$ cat config.mk
export PLATFORM = ihp-sg13g2
export DESIGN_NAME = uart_tx_fifo
export DESIGN_NICKNAME = d
export VERILOG_FILES = /design/src/rtl/uart_pkg.sv /design/src/rtl/uart_sync_fifo.sv /design/src/rtl/uart_tx_fifo.sv
export SDC_FILE = /design/constraint.sdc
export NUM_CORES = 1
export LEC_CHECK = 0
export BUFFER_PORTS_ARGS = -buffer_cell sg13g2_buf_1
export CORE_AREA = 22 22 136 139
export CTS_CLUSTER_DIAMETER = 150
export DETAILED_ROUTE_END_ITERATION = 10
export DIE_AREA = 0 0 158 161
export GPL_TIMING_DRIVEN = 0
export PLACE_DENSITY = 0.73
export SKIP_CTS_REPAIR_TIMING = 1
export SLEW_MARGIN = 20
export SYNTH_ARGS = -nofsm -noshare
export SYNTH_HDL_FRONTEND = slang
export SYNTH_SLANG_ARGS = --single-unit
$ cat constraint.sdc
create_clock -name clk -period 3.6 [get_ports clk]
set_clock_uncertainty 0.05 [all_clocks]
set_input_delay 0.72 -clock clk [delete_from_list [all_inputs] [get_ports clk]]
set_output_delay 0.72 -clock clk [all_outputs]
set_load 0.1 [all_outputs]
$ cat src/rtl/uart_pkg.sv
// Shared encodings and helpers for the UART transmit path.
package uart_pkg;

  typedef enum logic [1:0] {
    PAR_NONE = 2'd0,
    PAR_ODD  = 2'd1,
    PAR_EVEN = 2'd2
  } parity_e;

  typedef enum logic [2:0] {
    ST_IDLE   = 3'd0,
    ST_START  = 3'd1,
    ST_DATA   = 3'd2,
    ST_PARITY = 3'd3,
    ST_STOP   = 3'd4
  } state_e;

  localparam int MAX_DATA_BITS = 8;

  function automatic int calc_div(input int clk_freq, input int baud);
    return clk_freq / baud;
  endfunction

  // Bits needed to count 0..n-1, never less than one.
  function automatic int cnt_width(input int n);
    if (n <= 2) begin
      return 1;
    end else begin
      return $clog2(n);
    end
  endfunction

  function automatic logic calc_parity(input logic [MAX_DATA_BITS-1:0] data, input int mode);
    if (mode == int'(PAR_ODD)) begin
      return ~(^data);
    end else begin
      return ^data;
    end
  endfunction

endpackage

$ cat src/rtl/uart_sync_fifo.sv
// Single-clock FIFO with occupancy count; pushes into a full FIFO are dropped.
module uart_sync_fifo #(
  parameter int WIDTH = 8,
  parameter int DEPTH = 4
) (
  input  logic                   clk,
  input  logic                   nrst,
  input  logic                   push,
  input  logic [WIDTH-1:0]       wr_data,
  input  logic                   pop,
  output logic [WIDTH-1:0]       rd_data,
  output logic [$clog2(DEPTH):0] count,
  output logic                   full,
  output logic                   empty
);

  localparam int AW = $clog2(DEPTH);
  localparam logic [AW:0] FULL_CNT = (AW+1)'(DEPTH);

  logic [WIDTH-1:0] mem_r [DEPTH];
  logic [AW-1:0]    wr_ptr_r;
  logic [AW-1:0]    rd_ptr_r;
  logic [AW:0]      count_r;
  logic             push_ok_s;
  logic             pop_ok_s;

  assign full      = (count_r == FULL_CNT);
  assign empty     = (count_r == '0);
  assign count     = count_r;
  assign rd_data   = mem_r[rd_ptr_r];
  assign push_ok_s = push && !full;
  assign pop_ok_s  = pop && !empty;

  // Storage array, written only on an accepted push.
  always_ff @(posedge clk) begin
    if (push_ok_s) begin
      mem_r[wr_ptr_r] <= wr_data;
    end
  end

  // Pointers wrap naturally because DEPTH is a power of two.
  always_ff @(posedge clk or negedge nrst) begin
    if (!nrst) begin
      wr_ptr_r <= '0;
      rd_ptr_r <= '0;
      count_r  <= '0;
    end else begin
      if (push_ok_s) begin
        wr_ptr_r <= wr_ptr_r + 1'b1;
      end
      if (pop_ok_s) begin
        rd_ptr_r <= rd_ptr_r + 1'b1;
      end
      case ({push_ok_s, pop_ok_s})
        2'b10:   count_r <= count_r + 1'b1;
        2'b01:   count_r <= count_r - 1'b1;
        default: count_r <= count_r;
      endcase
    end
  end

endmodule

$ cat src/rtl/uart_tx_fifo.sv
// Buffered UART transmitter: FIFO front end feeding a frame serialiser.
module uart_tx_fifo import uart_pkg::*; #(
  parameter int CLK_FREQ   = 12000000,
  parameter int BAUD       = 9600,
  parameter int DATA_BITS  = 8,
  parameter int PARITY     = 0,
  parameter int STOP_BITS  = 1,
  parameter int FIFO_DEPTH = 4
) (
  input  logic                        clk,
  input  logic                        nrst,
  input  logic [DATA_BITS-1:0]        din,
  input  logic                        din_valid,
  output logic                        din_ready,
  output logic                        tx,
  output logic                        busy,
  output logic [$clog2(FIFO_DEPTH):0] fifo_count
);

  localparam int DIV = calc_div(CLK_FREQ, BAUD);
  localparam int TW  = cnt_width(DIV);

  generate
    if (DIV < 2 || DATA_BITS < 5 || DATA_BITS > 8 || PARITY < 0 || PARITY > 2 ||
        (STOP_BITS != 1 && STOP_BITS != 2) || FIFO_DEPTH < 2 ||
        (FIFO_DEPTH & (FIFO_DEPTH - 1)) != 0) begin : g_param_check
      $error("uart_tx_fifo: illegal parameter set");
    end
  endgenerate

  state_e               state_r;
  logic [TW-1:0]        tick_r;
  logic [2:0]           bit_idx_r;
  logic [DATA_BITS-1:0] shreg_r;
  logic                 par_r;
  logic                 tx_r;
  logic                 busy_r;

  logic [DATA_BITS-1:0] fifo_rdata_s;
  logic                 fifo_full_s;
  logic                 fifo_empty_s;
  logic                 pop_s;
  logic                 bit_end_s;
  logic                 last_stop_s;

  uart_sync_fifo #(
    .WIDTH (DATA_BITS),
    .DEPTH (FIFO_DEPTH)
  ) u_fifo (
    .clk     (clk),
    .nrst    (nrst),
    .push    (din_valid),
    .wr_data (din),
    .pop     (pop_s),
    .rd_data (fifo_rdata_s),
    .count   (fifo_count),
    .full    (fifo_full_s),
    .empty   (fifo_empty_s)
  );

  assign din_ready   = !fifo_full_s;
  assign tx          = tx_r;
  assign busy        = busy_r;
  assign bit_end_s   = (tick_r == TW'(DIV - 1));
  assign last_stop_s = (bit_idx_r == 3'(STOP_BITS - 1));
  // A new word is taken either from idle or back-to-back at the end of the last stop bit.
  assign pop_s = !fifo_empty_s &&
                 ((state_r == ST_IDLE) ||
                  ((state_r == ST_STOP) && bit_end_s && last_stop_s));

  // Frame serialiser: one state per bit class, tick counter times each bit.
  always_ff @(posedge clk or negedge nrst) begin
    if (!nrst) begin
      state_r   <= ST_IDLE;
      tick_r    <= '0;
      bit_idx_r <= 3'd0;
      shreg_r   <= '0;
      par_r     <= 1'b0;
      tx_r      <= 1'b1;
      busy_r    <= 1'b0;
    end else begin
      case (state_r)
        ST_IDLE: begin
          if (pop_s) begin
            state_r <= ST_START;
            tick_r  <= '0;
            shreg_r <= fifo_rdata_s;
            par_r   <= calc_parity(MAX_DATA_BITS'(fifo_rdata_s), PARITY);
            tx_r    <= 1'b0;
            busy_r  <= 1'b1;
          end else begin
            tx_r   <= 1'b1;
            busy_r <= 1'b0;
          end
        end
        ST_START: begin
          if (bit_end_s) begin
            state_r   <= ST_DATA;
            tick_r    <= '0;
            bit_idx_r <= 3'd0;
            tx_r      <= shreg_r[0];
          end else begin
            tick_r <= tick_r + 1'b1;
          end
        end
        ST_DATA: begin
          if (bit_end_s) begin
            tick_r <= '0;
            if (bit_idx_r == 3'(DATA_BITS - 1)) begin
              bit_idx_r <= 3'd0;
              if (PARITY != 0) begin
                state_r <= ST_PARITY;
                tx_r    <= par_r;
              end else begin
                state_r <= ST_STOP;
                tx_r    <= 1'b1;
              end
            end else begin
              bit_idx_r <= bit_idx_r + 3'd1;
              shreg_r   <= shreg_r >> 1;
              tx_r      <= shreg_r[1];
            end
          end else begin
            tick_r <= tick_r + 1'b1;
          end
        end
        ST_PARITY: begin
          if (bit_end_s) begin
            state_r   <= ST_STOP;
            tick_r    <= '0;
            bit_idx_r <= 3'd0;
            tx_r      <= 1'b1;
          end else begin
            tick_r <= tick_r + 1'b1;
          end
        end
        ST_STOP: begin
          if (bit_end_s) begin
            tick_r <= '0;
            if (!last_stop_s) begin
              bit_idx_r <= bit_idx_r + 3'd1;
            end else if (pop_s) begin
              state_r   <= ST_START;
              bit_idx_r <= 3'd0;
              shreg_r   <= fifo_rdata_s;
              par_r     <= calc_parity(MAX_DATA_BITS'(fifo_rdata_s), PARITY);
              tx_r      <= 1'b0;
            end else begin
              state_r   <= ST_IDLE;
              bit_idx_r <= 3'd0;
              tx_r      <= 1'b1;
              busy_r    <= 1'b0;
            end
          end else begin
            tick_r <= tick_r + 1'b1;
          end
        end
        default: begin
          state_r <= ST_IDLE;
          tick_r  <= '0;
          tx_r    <= 1'b1;
          busy_r  <= 1'b0;
        end
      endcase
    end
  end

endmodule
==> metrics.md <==
| Metric | Value |
|---|---|
| Crit path max fanout | 8 |
| Synth area leaders | dfrbpq_1 51%, mux2_1 12%, mux4_1 4.8% |
| Number of global-route vias before repair | 2,723 |
| Max Cap Viol | 0 |
| Cell area after layout | 0.00730 mm² |
| Global routing's busiest layer | Metal2 |
| Cell taking the most area after synthesis | dfrbpq_1 |
| GRT Total Usage | 6.08% |
| Worst skew pair latency | 0.33 ns |
| Max frequency | 518 MHz |
| Largest net degree at the start of global routing | 17 |
| DR iter-0 viols | 192 |
| Sequential-to-total area share from yosys stat | 50.8% |
| CTS clk-pin slew, worst paths | 0.03 ns |
| Int Power | 1.84 mW |
| Syn avg cell area | 19.7 µm² |
| Cell Chain, Critical Path | buf_1 > nor2_1 > nand2_1 > buf_1 |
| Syn. warnings | 1 |
| First-pass GRT wire length | 17.2 mm |
| Top FF cell, synth | dfrbpq_1 |
| Critical path data arrival time | 1.16 ns |
| Tap Count | 0 |
| Min Clock Period, post-route | 1.93 ns |
| Cell Pwr Density | 319 mW/mm² |
| CTS Buf Count | 17 |
| Gpl congestion | 0.473 |
| Starting density of the core | 49.3% |
| Site Rows | 30 |
| Sw power | 0.481 mW |
| Die H | 161 µm |
| Period utilization | 53.6% |
| CP endpoint kind | output pin |
| Most frequent cell after synthesis | dfrbpq_1 |
| Clock Path Buffers | 2 |
| Gr ovfl total | 0 |
| Fin nets | 417 |
| WL/cell | 25.3 µm |
| Synth top area share | 50.8% |
| Worst path top cell family by delay | buffers and inverters |
| Leakage Power | 390 nW |
| Share of cells above drive strength 1 | 9.09% |
| Remaining antenna violation count | 0 |
| Post-Syn Area | 0.00636 mm² |
| Post-DP HPWL | 7.78 mm |
| Hold Vio Cnt, Final | 0 |
| Antenna violations before repair | 0 |
| Status | finished with violations |
| Synthesized flop and latch total | 66 |
| Clock network power share | 24.2% |
| Fillers | 692 |
| Root Buffer | buf_4 |
| Fin. max-slew vios | 0 |
| Die width | 158 µm |
| CP required | 2.83 ns |
| TritonCTS clock tree | built |
| Maximum vdd drop | 3.89 mV |
| Metal4 usage in global routing | 0.0714% |
| WL final | 10.6 mm |
| Metal3 usage | 9.58% |
| CTS HTree Levels | 4 |
| Post-DP Area | 0.00683 mm² |
| Crit Path Class | reg2out |
| Yosys cell types | 38 |
| Hold WC Path Type | reg2reg |
| # IOs | 17 |
| Antenna cell count | 0 |
| FF-to-FF setup slack | 1.98 ns |
| Net Sw Frac | 20.7% |
| Core area | 0.0129 mm² |
| Via Count | 2,668 |
| Commonest cells in the netlist | 66 x dfrbpq_1, 41 x mux2_1, 31 x o21ai_1 |
| Seq pwr share | 58.2% |
| Slew @ Worst Pin | 0.468 ns |
| WP buf/inv | 2 |
| Comb pwr share | 17.6% |
| Area growth, synth to finish | 14.7% |
| Total power | 2.33 mW |
| Sink Count | 66 |
| Die Footprint | 0.0254 mm² |
| Slew HR | 81.3% |
| Slowest-stage cell, CP | buf_1 |
| Pins over their fanout limit | 1 |
| IO Port Bufs | 16 |
| Metal2 Use GR | 15.3% |
| Final setup vio count | 0 |
| Drt drc | 0 |
| Post-route setup TNS | 0 ns |
| Failing checks | fanout limit |
| Setup crit start kind | flop |
| Post-synthesis cell count | 323 |
| RSZ-0062 raised after global routing | no |
| Via-to-Cell Ratio | 6.38 |
| Worst path max stage delay | 0.30 ns |
| Most common cell on crit path | buf_1 |
| Drt first pass iters | 4 |
## worst paths after layout
| check | from | to | depth (start not counted) |
|---|---|---|---|
| setup / recovery | u_fifo.count[0] | din_ready | 4 |
| setup reg to reg | tick_r[0] | shreg_r[7] | 5 |
| min in group asynchronous | nrst | u_fifo.count[1] | 1 |
| hold reg to reg | tx | tx | 2 |
| hold / removal | tx | tx | 2 |
| max in group asynchronous | nrst | shreg_r[4] | 3 |
## layer usage
layer   part of all wire (%)  up-vias  routed length [µm]
Metal5                  0.29        -                  31
Metal2                    51     1206                5440
Metal4                   6.0        2                 635
Metal3                    42       85                4490
Metal1                     -     1375                   -
## logic make-up after synthesis
family          count (synthesis)  synth area share, %
other cells                     1                0.114
xor+xnor                       10                 2.28
buf+inv                        22                 2.74
flops                          66                 50.8
mux                            56                 18.7
simple gates                  113                 16.7
compound gates                 55                 8.64
## layout by cell type, fill, tap and decap left out, drive strengths merged, types with 8 or more instances in the layout
cell type / instances
dfrbpq: 66
o21ai: 31
mux2: 48
inv: 21
tiehi: 32
nand3: 14
buf: 65
mux4: 8
a21oi: 13
nor2: 19
nand2b: 9
nand2: 27
nand4: 12
## power by group through the flow
stage	clock, mW	combinational [mW]	sequential, mW
finish	0.564	0.409	1.35
global route	0.611	0.441	1.37
CTS	0.577	0.414	1.36
detailed placement	0	0.410	1.36
global placement	0	0.386	1.36
floorplan	0	0.289	1.39
## worst min-delay path, delay by kind of cell, from the launching register on
family / cells / cell delay (ns)
flip-flops: 1 / 0.18
AO/OA/AOI/OAI: 1 / 0.04
AND/OR/NAND/NOR: 1 / 0.04
## registers in the layout, summed over array words and instances, names as in the netlist
signal,count
u_fifo.mem_r,32
tick_r,11
shreg_r,8
bit_idx_r,3
state_r,3
u_fifo.count,3
u_fifo.rd_ptr_r,2
u_fifo.wr_ptr_r,2
busy,1
tx,1
## per-stage QoR
stage	setup WS, ns	instances	utilization [%]	hold WS (ns)
after detailed placement	1.65	387	52.9	0.235
final	1.67	418	56.6	0.245
after global placement	1.71	370	52.0	0.233
after floorplan	1.67	354	-	0.216
after global routing	1.57	418	56.6	0.264
after CTS	1.64	418	56.6	0.249
## cell type report
type | instances | area [µm²] | area share, %
buffer | 15 | 136 | 1.87
clock buffer | 17 | 392 | 5.37
clock inverter | 14 | 76.2 | 1.04
inverter | 7 | 38.1 | 0.522
multi-input combinational | 234 | 2950 | 40.4
sequential | 66 | 3230 | 44.3
tie | 32 | 232 | 3.18
timing repair buffer | 33 | 240 | 3.28
Note: power is estimated with default switching activity, not from simulation.
